<file path="config.mk">
export PLATFORM = asap7
export DESIGN_NAME = stream_accumulator
export DESIGN_NICKNAME = d
export VERILOG_FILES = /design/src/rtl/stream_accumulator_pkg.sv /design/src/rtl/Adder.sv /design/src/rtl/stream_accumulator.sv
export SDC_FILE = /design/constraint.sdc
export NUM_CORES = 1
export LEC_CHECK = 0
export BUFFER_PORTS_ARGS = -buffer_cell BUFx4_ASAP7_75t_R
export CAP_MARGIN = 30
export CORE_MARGIN = 0.5
export CORE_UTILIZATION = 40
export CORNER = WC
export DETAILED_ROUTE_END_ITERATION = 10
export RECOVER_POWER = 25
export SLEW_MARGIN = 10
export SYNTH_ARGS = -nofsm -noshare
export SYNTH_HDL_FRONTEND = slang
export SYNTH_SLANG_ARGS = --single-unit
export TNS_END_PERCENT = 30
</file>
<file path="constraint.sdc">
# times in ps, capacitances in fF
create_clock -name clk -period 790 [get_ports clk]
set_clock_uncertainty 20 [all_clocks]
set_input_delay 79 -clock clk [delete_from_list [all_inputs] [get_ports clk]]
set_output_delay 79 -clock clk [all_outputs]
set_load 5 [all_outputs]
</file>
<file path="src/rtl/stream_accumulator_pkg.sv">
// Shared constants, state encoding and block-length decode
// for the stream accumulator.
package stream_accumulator_pkg;

  localparam int SA_WIDTH = 8;
  localparam int SA_LEN_W = 4;

  typedef enum logic [1:0] {
    ST_IDLE  = 2'd0,
    ST_ACCUM = 2'd1,
    ST_DONE  = 2'd2
  } sa_state_t;

  // A length field of zero encodes the full block of 2**LEN_W samples.
  function automatic logic [SA_LEN_W:0] decode_len(
    input logic [SA_LEN_W-1:0] l
  );
    logic [SA_LEN_W:0] r;
    r = {1'b0, l};
    if (l == '0) begin
      r = {1'b1, {SA_LEN_W{1'b0}}};
    end
    return r;
  endfunction

endpackage

</file>
<file path="src/rtl/Adder.sv">
// Existing 8-bit ripple-carry adder; sum only, the carry-out
// is not brought out.
module Adder (
  input  logic [7:0] a,
  input  logic [7:0] b,
  output logic [7:0] s
);

  logic [7:0] c;

  assign c[0] = 1'b0;

  for (genvar i = 0; i < 8; i++) begin : g_bit
    assign s[i] = a[i] ^ b[i] ^ c[i];
    if (i < 7) begin : g_carry
      assign c[i+1] = (a[i] & b[i])
                    | (a[i] & c[i])
                    | (b[i] & c[i]);
    end
  end

endmodule

</file>
<file path="src/rtl/stream_accumulator.sv">
// Sums a block of 1..16 samples through Adder and presents the
// 16-bit total {hi, lo} on a valid/ready result port.
module stream_accumulator
  import stream_accumulator_pkg::*;
#(
  parameter int WIDTH = SA_WIDTH,
  parameter int LEN_W = SA_LEN_W
) (
  input  logic               clk,
  input  logic               rst,
  input  logic               start,
  input  logic [LEN_W-1:0]   len,
  input  logic               in_valid,
  input  logic [WIDTH-1:0]   in_data,
  output logic               in_ready,
  output logic               out_valid,
  input  logic               out_ready,
  output logic [2*WIDTH-1:0] sum,
  output logic               busy
);

  localparam logic [LEN_W:0] REM_ONE = 1;

  sa_state_t        state_q, state_d;
  logic [WIDTH-1:0] lo_q, lo_d;
  logic [WIDTH-1:0] hi_q, hi_d;
  logic [LEN_W:0]   rem_q, rem_d;
  logic             in_ready_q, in_ready_d;
  logic             out_valid_q, out_valid_d;
  logic             busy_q, busy_d;

  logic [WIDTH-1:0] s;
  logic             carry;

  Adder u_adder (
    .a (lo_q),
    .b (in_data),
    .s (s)
  );

  // The adder wrapped past 2**WIDTH exactly when its sum fell below lo.
  assign carry = (s < lo_q);

  always_comb begin
    state_d = state_q;
    lo_d    = lo_q;
    hi_d    = hi_q;
    rem_d   = rem_q;
    unique case (state_q)
      ST_IDLE: begin
        if (start) begin
          lo_d    = '0;
          hi_d    = '0;
          rem_d   = decode_len(len);
          state_d = ST_ACCUM;
        end
      end
      ST_ACCUM: begin
        if (in_valid) begin
          lo_d  = s;
          hi_d  = hi_q + {{(WIDTH-1){1'b0}}, carry};
          rem_d = rem_q - REM_ONE;
          if (rem_q == REM_ONE) begin
            state_d = ST_DONE;
          end
        end
      end
      ST_DONE: begin
        if (out_ready) begin
          state_d = ST_IDLE;
        end
      end
      default: begin
        state_d = ST_IDLE;
      end
    endcase
  end

  always_comb begin
    in_ready_d  = (state_d == ST_ACCUM);
    out_valid_d = (state_d == ST_DONE);
    busy_d      = (state_d != ST_IDLE);
  end

  always_ff @(posedge clk) begin
    if (rst) begin
      state_q     <= ST_IDLE;
      lo_q        <= '0;
      hi_q        <= '0;
      rem_q       <= '0;
      in_ready_q  <= 1'b0;
      out_valid_q <= 1'b0;
      busy_q      <= 1'b0;
    end else begin
      state_q     <= state_d;
      lo_q        <= lo_d;
      hi_q        <= hi_d;
      rem_q       <= rem_d;
      in_ready_q  <= in_ready_d;
      out_valid_q <= out_valid_d;
      busy_q      <= busy_d;
    end
  end

  assign in_ready  = in_ready_q;
  assign out_valid = out_valid_q;
  assign busy      = busy_q;
  assign sum       = {hi_q, lo_q};

endmodule
</file>
==> results of run 1 <==
==> routing by layer <==
| layer | vias up | global-route usage, % | share of wire [%] |
|---|---|---|---|
| M5 | 0 | 2.89 | 4.0 |
| M2 | 803 | 15.6 | 39 |
| M1 | 596 | - | - |
| M3 | 67 | 15.7 | 51 |
| M7 | - | 0 | 0 |
| M6 | 0 | 0 | 0 |
| M4 | 22 | 1.94 | 5.6 |
==> power by group <==
part	switching (mW)	internal, mW
sequential	0.00134	0.0300
clock	0.00820	0.00309
combinational	0.00855	0.00811
==> placed cells by master, fill, tap and decap left out, types with 2 or more instances in the layout <==
cell and instances:
BUFx4 35, INVx1 28, DFFHQNx1 24, OR3x1 14, AO21x1 12, AOI21x1 10, AND3x1 9, OAI21x1 9
AND2x2 8, FAx1 5, XNOR2x2 4, OA21x2 4, NAND2x1 4, OAI22x1 3, BUFx2 3, MAJx2 2
AND2x4 2, OR4x2 2, OA211x2 2, OR2x2 2, OR5x1 2, AND3x2 2
==> final cells by class <==
class,instances,area share [%]
Inverter,30,5.41
Sequential cell,24,27.9
Timing Repair Buffer,35,14.3
Tap cell,52,6.05
Clock buffer,3,0.873
Multi-Input combinational cell,103,45.5
==> logic make-up (layout without fill, tap and decap cells) <==
family | Yosys count | in the layout | synth area share (%)
adder cells (fa/ha/maj) | 7 | 7 | 6.33
XOR/XNOR | 5 | 5 | 4.03
AND/OR/NAND/NOR | 49 | 49 | 22.9
flip-flops | 24 | 24 | 34.5
buffers and inverters | 35 | 68 | 9.35
AO/OA/AOI/OAI | 42 | 42 | 22.9
==> sequential cells by signal, summed over array words and instances (netlist names) <==
name	cells
rem_q	5
hi_q	8
state_q	2
busy	1
lo_q	8
==> worst max path at each step <==
stage | start | end
5_1_grt | lo_q[0] | hi_q[4]
3_5_place_dp | in_data[0] | hi_q[6]
4_1_cts | lo_q[0] | hi_q[6]
6_report | lo_q[0] | hi_q[4]
3_3_place_gp | in_data[0] | hi_q[6]
2_1_floorplan | lo_q[0] | hi_q[5]
==> worst max-delay path, delay by kind of cell (launching register included) <==
kind | cells | cell delay, ps
flip-flops | 1 | 97
AND/OR/NAND/NOR | 4 | 174
buffers and inverters | 5 | 129
adder cells (fa/ha/maj) | 7 | 294
==> what timing repair did <==
item                       in CTS  in global routing
hold buffers                    0                  0
setup endpoints to repair       0                  2
gates resized for setup         0                  1
setup buffers                   0                  0
==> metrics.md, run 1 <==
| Metric | Value |
|---|---|
| CTS sink count | `24` |
| Slowest cell delay on critical path | `97 ps` |
| Crit Path Max Fanout | `4` |
| Wire per inst | `~1.5 µm` |
| Final instance area | `25.1 µm²` |
| Actual slew at the worst max-slew pin | `187 ps` |
| Final setup viols | `0` |
| Synth top cells by count | `INVx1, DFFHQNx1, OR3x1` |
| Global Route Usage Sum | `~7.5%` |
| Hold Path Class | `primary input to flop` |
| FF/Latch Area | `roughly 7 µm²` |
| Vias in the first global route | `1457` |
| CP Launch Type | `flop` |
| Multi-input gate area | `about 11 µm²` |
| FMAX | `between 1 and 1.5 GHz` |
| Via density | `~6` |
| Post-Layout Cell Count | `around 250` |
| Critical R2R Capture | `hi_q[4]` |
| Worst-Skew Late Latency | `between 70 and 80 ps` |
| Hold Path Sink | `lo_q[3]` |
| Area Overhead vs Synth | `23.6%` |
| Final Hold Viols | `0` |
| First-pass GRT wire length | `roughly 640 µm` |
| Core Util, Final | `~50%` |
| H-tree depth | `1` |
| Number of fill cells in the layout | `between 200 and 300` |
| Post-DP HPWL | `around 300 µm` |
| Max cap viols | `0` |
| Ports | `36` |
| Fraction of registers with async set/reset | `0%` |
| Dpl cell area | `approximately 25 µm²` |
| Synth Cell Area | `between 20 and 25 µm²` |
| Largest net degree at the start of global routing | `15` |
| Antenna cells | `0` |
| Port bufs | `35` |
| DP Worst Slack | `between 20 and 30 ps` |
| Final nets | `roughly 220` |
| Worst-path clk slew | `slightly above 60 ps` |
| Cell area power density | `around 2400 mW/mm²` |
| Sequential area share after synthesis | `between 30% and 40%` |
| Crit path setup slack, layout | `roughly 60 ps` |
| Worst slew margin | `between 40% and 50%` |
| Chip Height | `8.12 µm` |
| Most common cell in the netlist | `INVx1` |
| WHS Path Cells | `2` |
| Placed instance count | `244` |
| Main synth FF type | `DFFHQNx1` |
| Yosys reg bits | `24` |
| Synth area leaders | `DFFHQNx1, OR3x1, INVx1` |
| Max Root-Sink Buffers | `2` |
| Mean Syn Cell Area | `around 0.13 µm²` |
| Net Count, Synth | `184` |
| Post-DRT Antenna Nets | `0` |
| Num CTS Buffers | `3` |
| Hold path start | `rst` |
| Crit path DAT | `770 ps` |
| RSZ-0062 raised after global routing | `false` |
| VDD IR max | `0.629 mV` |
| Pwr Total | `0.0596 mW` |
| Core ar. | `49.7 µm²` |
| Flop2flop setup slack | `59 ps` |
| DR WL M4 | `roughly 21 µm` |
| Drt drc | `0` |
| Top cell type's share of synthesized area | `34.5%` |
| Post-route setup TNS | `0 ps` |
| Share of cells above drive strength 1 | `36.4%` |
| Routed M3 length | `190 µm` |
| CTS tree | `built` |
| Initial Utilization | `about two fifths` |
| WP data required | `between 800 and 900 ps` |
| Worst path cell trace | `INVx1, AND2x2, MAJx2, FAx1, INVx1, FAx1, INVx1, FAx1, INVx1, FAx1, INVx1, FAx1, MAJx2, OR5x1, OR3x1, AND3x2` |
| YS warnings | `1` |
| Final slew viol count | `0` |
| DR pass1 iterations | `2` |
| Area of the die | `about 66 µm²` |
| CP Class | `flop to flop` |
| Slowest CP cell | `DFFHQNx1` |
| Tmin final | `between 700 and 800 ps` |
| Grt ovf | `0` |
| Number of standard cells after synthesis | `about 160` |
| DRT M2 WL | `roughly 150 µm` |
| Hold slack | `11.5 ps` |
| RR Startpoint | `lo_q[0]` |
| Kind of end point of the critical path | `flop` |
| Final WL | `372 µm` |
| Site row count | `26` |
| DR iter-0 viols | `8` |
| Fin crit share | `between 90 and 100%` |
| Leakage power | `339 nW` |
| R2r worst-path depth | `16` |
| Yosys cell types | `33` |
| Status | `complete, no violations` |
| RePlAce Congestion | `approximately 0.5` |
| Die X-Extent | `~8.1 µm` |
| Clock Tree Root | `BUFx2` |
| Area leader, netlist | `DFFHQNx1` |
| Via Count | `between 1000 and 1500` |
Note: power is estimated with default switching activity, not from simulation.
==> run 2, diff against run 1 <==
--- a/config.mk
+++ b/config.mk
@@ -7,10 +7,12 @@
 export LEC_CHECK = 0
 export BUFFER_PORTS_ARGS = -buffer_cell BUFx4_ASAP7_75t_R
 export CAP_MARGIN = 30
+export CORE_ASPECT_RATIO = 0.6
 export CORE_MARGIN = 0.5
-export CORE_UTILIZATION = 40
+export CORE_UTILIZATION = 54
 export CORNER = WC
 export DETAILED_ROUTE_END_ITERATION = 10
+export PLACE_DENSITY = 0.8
 export RECOVER_POWER = 25
 export SLEW_MARGIN = 10
 export SYNTH_ARGS = -nofsm -noshare
==> run 2 against run 1 <==
Clock-buffer cell count is the same. Worst hold slack got worse by 1.6 ps. Sequential power barely moved. Setup slack got worse by 29 ps. Critical path depth did not move. Total power up 2.0%. Register-to-register slack worse by 29 ps. Via count up 4.8%. First-iteration DRC count rose to 4.9 times the previous value. Critical path type unchanged.
==> metrics.md, run 2 (synthesis results as in run 1) <==
| Metric | Value |
|---|---|
| Status | `complete, no violations` |
| CP Launch Type | `flop` |
| WHS Path Cells | `2` |
| Final WL | `390 µm` |
| Post-DP HPWL | `311 µm` |
| Max Root-Sink Buffers | `2` |
| Placed instance count | `226` |
| Final setup viols | `0` |
| Via Count | `between 1500 and 2000` |
| Worst slew margin | `between 40% and 50%` |
| Final nets | `~220` |
| R2r worst-path depth | `16` |
| Tmin final | `between 700 and 800 ps` |
| Setup Buffers After CTS | `0` |
| Post-DRT Antenna Nets | `0` |
| Chip Height | `5.75 µm` |
| Port bufs | `35` |
| First-pass GRT wire length | `~650 µm` |
| FMAX | `between 1 and 1.5 GHz` |
| Area of the die | `about 51 µm²` |
| Initial Utilization | `56.4%` |
| Drt drc | `0` |
| Switching part of the total | `a little under a third` |
| Ports | `36` |
| Cell area power density | `roughly 2500 mW/mm²` |
| Largest regs | `hi_q: 8 flops, lo_q: 8 flops, rem_q: 5 flops` |
| Core ar. | `~36 µm²` |
| Global Route Usage Sum | `between 10% and 20%` |
| Switching Power | `~0.019 mW` |
| DR iter-0 viols | `39` |
| VDD IR max | `0.718 mV` |
| Grt ovf | `0` |
| Fin crit share | `a little over nine tenths` |
| Clock power frac | `between 20% and 30%` |
| Leakage power | `339 nW` |
| Hold Path Sink | `rem_q[3]` |
| Final slew viol count | `0` |
| Worst-Skew Late Latency | `about 76 ps` |
| DR pass1 iterations | `4` |
| RSZ-0062 raised after global routing | `false` |
| RePlAce Congestion | `around 0.54` |
| CTS tree | `built` |
| Hold slack | `9.92 ps` |
| H-tree depth | `1` |
| Hold Path Class | `primary input to flop` |
| Crit path DAT | `797 ps` |
| Area Overhead vs Synth | `21.2%` |
| Post-Layout Cell Count | `between 200 and 250` |
| Max cap viols | `0` |
| Post-route setup TNS | `0 ps` |
| Most frequent cells in the layout | `BUFx4, INVx1, DFFHQNx1, OR3x1, AO21x1` |
| Cts hold-fix bufs | `0` |
| Wire per inst | `about 1.7 µm` |
| Kind of end point of the critical path | `flop` |
| Largest net degree at the start of global routing | `15` |
| Share of cells above drive strength 1 | `between 30 and 40%` |
| Number of fill cells in the layout | `roughly 210` |
| Pint | `around 0.042 mW` |
| Worst-path clk slew | `a little under 70 ps` |
| Actual slew at the worst max-slew pin | `around 180 ps` |
| Hold path start | `rst` |
| Antenna cells | `0` |
| Via density | `6.78` |
| Critical R2R Capture | `hi_q[6]` |
| Sequential power share | `between 50% and 60%` |
| Combinational power share | `between 20% and 30%` |
| Final Hold Viols | `0` |
| Site row count | `17` |
| Die X-Extent | `roughly 8.9 µm` |
| RR Startpoint | `lo_q[0]` |
| Num CTS Buffers | `3` |
| Flop2flop setup slack | `between 30 and 40 ps` |
| Crit Path Max Fanout | `8` |
| Pwr Total | `0.0608 mW` |
| Commonest non-fill, non-tap cell in the layout | `BUFx4` |
| CP Class | `flop to flop` |
| CTS sink count | `24` |
| WP data required | `roughly 830 ps` |
| Clock Tree Root | `BUFx2` |
| Vias in the first global route | `about 1400` |
| # resized after CTS | `0` |
-- run 2: changes by cell type in the layout (fill, tap and decap cells not counted), sizes merged --
cell | before | now
INV | 30 | 31
-- run 2: cell type report --
cell class              instances  area (µm²)  share of cell area (%)
multi-input cells             103        11.4                    46.3
clock buffers                   3       0.219                   0.890
flip-flops and latches         24        7.00                    28.5
inverters                      30        1.34                    5.46
repair buffers                 35        3.57                    14.5
clock inverters                 1      0.0729                   0.297
well taps                      34       0.991                    4.03
-- run 2: worst max-delay path by stage --
stage / start / end / slack, ps / depth (start not counted)
3_5_place_dp: in_data[0] / hi_q[6] / 27 / 16
3_3_place_gp: in_data[0] / hi_q[6] / 37 / 16
2_1_floorplan: lo_q[0] / hi_q[5] / 30 / 16
6_report: lo_q[0] / hi_q[6] / 30 / 16
4_1_cts: lo_q[0] / hi_q[6] / 30 / 16
5_1_grt: lo_q[0] / hi_q[6] / 2 / 16
-- run 2: metrics by stage --
| stage | cell area (µm²) | worst slack (ps) | util, % |
|---|---|---|---|
| final | 24.6 | 30.4 | 68.4 |
| after global routing | 24.6 | 2.38 | 68.4 |
| after CTS | 24.6 | 30.2 | 68.5 |
| after detailed placement | 24.3 | 26.6 | 67.7 |
| after global placement | 24.3 | 37.4 | 67.7 |
| after floorplan | 20.3 | 30.4 | - |
-- run 2: worst max-delay path: stages (launching register included) --
cell	delay [ps]
DFFHQNx1	99
INVx1	22
AND2x2	36
MAJx2	45
FAx1	30
INVx1	26
FAx1	33
INVx1	27
FAx1	34
INVx1	30
FAx1	34
INVx1	26
FAx1	53
MAJx2	63
OR4x1	76
OR3x1	46
AND3x2	41
-- run 2: metal layers --
metal | vias up | track usage (%) | share of wire (%) | wire, µm
M7 | - | 0 | 0 | 0
M6 | 0 | 0 | 0 | 0
M5 | 0 | 2.47 | 2.6 | 10
M4 | 23 | 3.53 | 14 | 55
M3 | 145 | 15.2 | 40 | 155
M2 | 794 | 29.4 | 43 | 168
M1 | 597 | - | - | -
-- run 2: power groups by stage --
stage / combinational (mW) / sequential, mW / clock, mW
global placement: 0.0168 / 0.0326 / 0
global route: 0.0177 / 0.0316 / 0.0131
detailed placement: 0.0170 / 0.0326 / 0
floorplan: 0.0128 / 0.0324 / 0
CTS: 0.0170 / 0.0314 / 0.0124
finish: 0.0170 / 0.0314 / 0.0124
==> run 3, diff against run 2 <==
==> constraint.sdc (replaced) <==
# times in ps, capacitances in fF
create_clock -name clk -period 806 [get_ports clk]
set_clock_uncertainty 20 [all_clocks]
set_input_delay 80.6 -clock clk [delete_from_list [all_inputs] [get_ports clk]]
set_output_delay 80.6 -clock clk [all_outputs]
set_load 5 [all_outputs]
==> run 3 against run 2 <==
Via count grew 0.19%. Sequential power shrank 2%. Sequential cell count is the same. First-iteration DRC count grew 10%. Worst hold slack gained 3.2 ps. Clock-buffer cell count is the same. Register-to-register slack gained 21 ps. Critical endpoint unchanged. Largest power group unchanged.
==> metrics.md, run 3 (synthesis results as in run 1) <==
| Metric | Value |
|---|---|
| DR iter-0 viols | `43` |
| Final setup viols | `0` |
| Post-DRT Antenna Nets | `0` |
| Drt drc | `0` |
| Via density | `6.79` |
| Vias in the first global route | `roughly 1500` |
| First-pass GRT wire length | `667 µm` |
| Share of cells above drive strength 1 | `between 30% and 40%` |
| Die X-Extent | `8.91 µm` |
| Post-route setup TNS | `0 ps` |
| Final Hold Viols | `0` |
| Busiest grt layer | `M2` |
| VDD IR max | `between 0.8 and 0.9 mV` |
| Post-DP HPWL | `324 µm` |
| M2 usage | `27.8%` |
| Worst-path clk slew | `69 ps` |
| Slowest CP cell | `DFFHQNx1` |
| Top delay family on crit path | `adder cells` |
| Hold slack | `around 13 ps` |
| Port bufs | `35` |
| Worst slew margin | `about two fifths` |
| Actual slew at the worst max-slew pin | `about 190 ps` |
| Largest net degree at the start of global routing | `15` |
| Wire per inst | `about 1.8 µm` |
| Chip Height | `5.75 µm` |
| RePlAce Congestion | `0.559` |
| FMAX | `1.33 GHz` |
| Fin crit share | `93.6%` |
| Num CTS Buffers | `3` |
| H-tree depth | `1` |
| Worst-Skew Late Latency | `approximately 76 ps` |
| RSZ-0062 raised after global routing | `false` |
| Clock Tree Root | `BUFx2` |
| Global Route Usage Sum | `about a tenth` |
| Kind of end point of the critical path | `flop` |
| CTS tree | `built` |
| DR pass1 iterations | `2` |
| Antenna cells | `0` |
| Area of the die | `between 50 and 60 µm²` |
| Site row count | `17` |
| Core Util, Final | `approximately two thirds` |
| GR Util M3 | `17.4%` |
| Crit path DAT | `approximately 790 ps` |
| Worst path cell trace | `INVx1, AND2x2, MAJx2, FAx1, INVx1, FAx1, INVx1, FAx1, INVx1, FAx1, INVx1, FAx1, MAJx2, OR4x1, OR3x1, AND3x2` |
| Max Root-Sink Buffers | `2` |
| Placed instance count | `roughly 230` |
| Final slew viol count | `0` |
| Cts hold-fix bufs | `0` |
| Most frequent cells in the layout | `BUFx4, INVx1, DFFHQNx1, OR3x1, AO21x1` |
| CP bufs+invs | `5` |
| Via Count | `around 1600` |
| Final WL | `~410 µm` |
| Slowest cell delay on critical path | `97 ps` |
| CTS sink count | `24` |
| Ports | `36` |
| Commonest non-fill, non-tap cell in the layout | `BUFx4` |
| Hold Path Class | `primary input to flop` |
| Status | `complete, no violations` |
| WP data required | `843 ps` |
| Crit Path Max Fanout | `8` |
| Cell area power density | `approximately 2400 mW/mm²` |
| M4 usage | `under 10%` |
| Setup Buffers After CTS | `0` |
| Area Overhead vs Synth | `21.2%` |
| Initial Utilization | `56.4%` |
| Core ar. | `35.9 µm²` |
| Max cap viols | `0` |
| Tmin final | `754 ps` |
| Final nets | `219` |
| Largest regs | `hi_q: 8 flops, lo_q: 8 flops, rem_q: 5 flops` |
| Leakage power | `roughly 340 nW` |
| Post-Layout Cell Count | `between 200 and 250` |
| CP Launch Type | `flop` |
| Grt ovf | `0` |
| CP Class | `flop to flop` |
| # resized after CTS | `0` |
==> run 3: final cells by class <==
| cell class | count | area (µm²) |
|---|---|---|
| Timing Repair Buffer | 35 | 3.57 |
| Clock buffer | 3 | 0.219 |
| Multi-Input combinational cell | 103 | 11.4 |
| Fill cell | 196 | 11.4 |
| Clock inverter | 1 | 0.0729 |
| Sequential cell | 24 | 7.00 |
| Tap cell | 34 | 0.991 |
| Inverter | 30 | 1.34 |
==> run 3: stage by stage <==
step	worst slack [ps]	instance area (µm²)	power, mW
global placement	53.4	24.3	0.0484
floorplan	46.4	20.3	0.0442
finish	51.7	24.6	0.0598
global route	17.9	24.6	0.0613
CTS	48.8	24.6	0.0599
detailed placement	42.9	24.3	0.0486
==> run 3: per-layer routing <==
layer | routed length [µm] | vias up | part of all wire [%]
M7 | 0 | - | 0
M5 | 7 | 0 | 1.7
M6 | 0 | 0 | 0
M3 | 174 | 119 | 43
M4 | 51 | 19 | 13
M2 | 171 | 827 | 42
M1 | - | 597 | -
==> run 3: final timing paths <==
check	from	slack, ps	cells after the start	to
min	rst	13	2	rem_q[3]
max reg2reg	lo_q[0]	52	16	hi_q[6]
min reg2reg	hi_q[5]	67	1	hi_q[5]
max	lo_q[0]	52	16	hi_q[6]
==> run 3: worst register-to-register path, stage delays in order, from the launching register on <==
cell and delay [ps]:
DFFHQNx1 97, INVx1 22, AND2x2 36, MAJx2 45
FAx1 31, INVx1 27, FAx1 33, INVx1 27
FAx1 36, INVx1 31, FAx1 35, INVx1 27
FAx1 51, MAJx2 62, OR4x1 74, OR3x1 44
AND3x2 40
==> run 3: power by group <==
part | switching [mW] | internal (mW) | total, mW
Sequential | 0.00134 | 0.0294 | 0.0308
Clock | 0.00878 | 0.00348 | 0.0123
Combinational | 0.00846 | 0.00795 | 0.0167
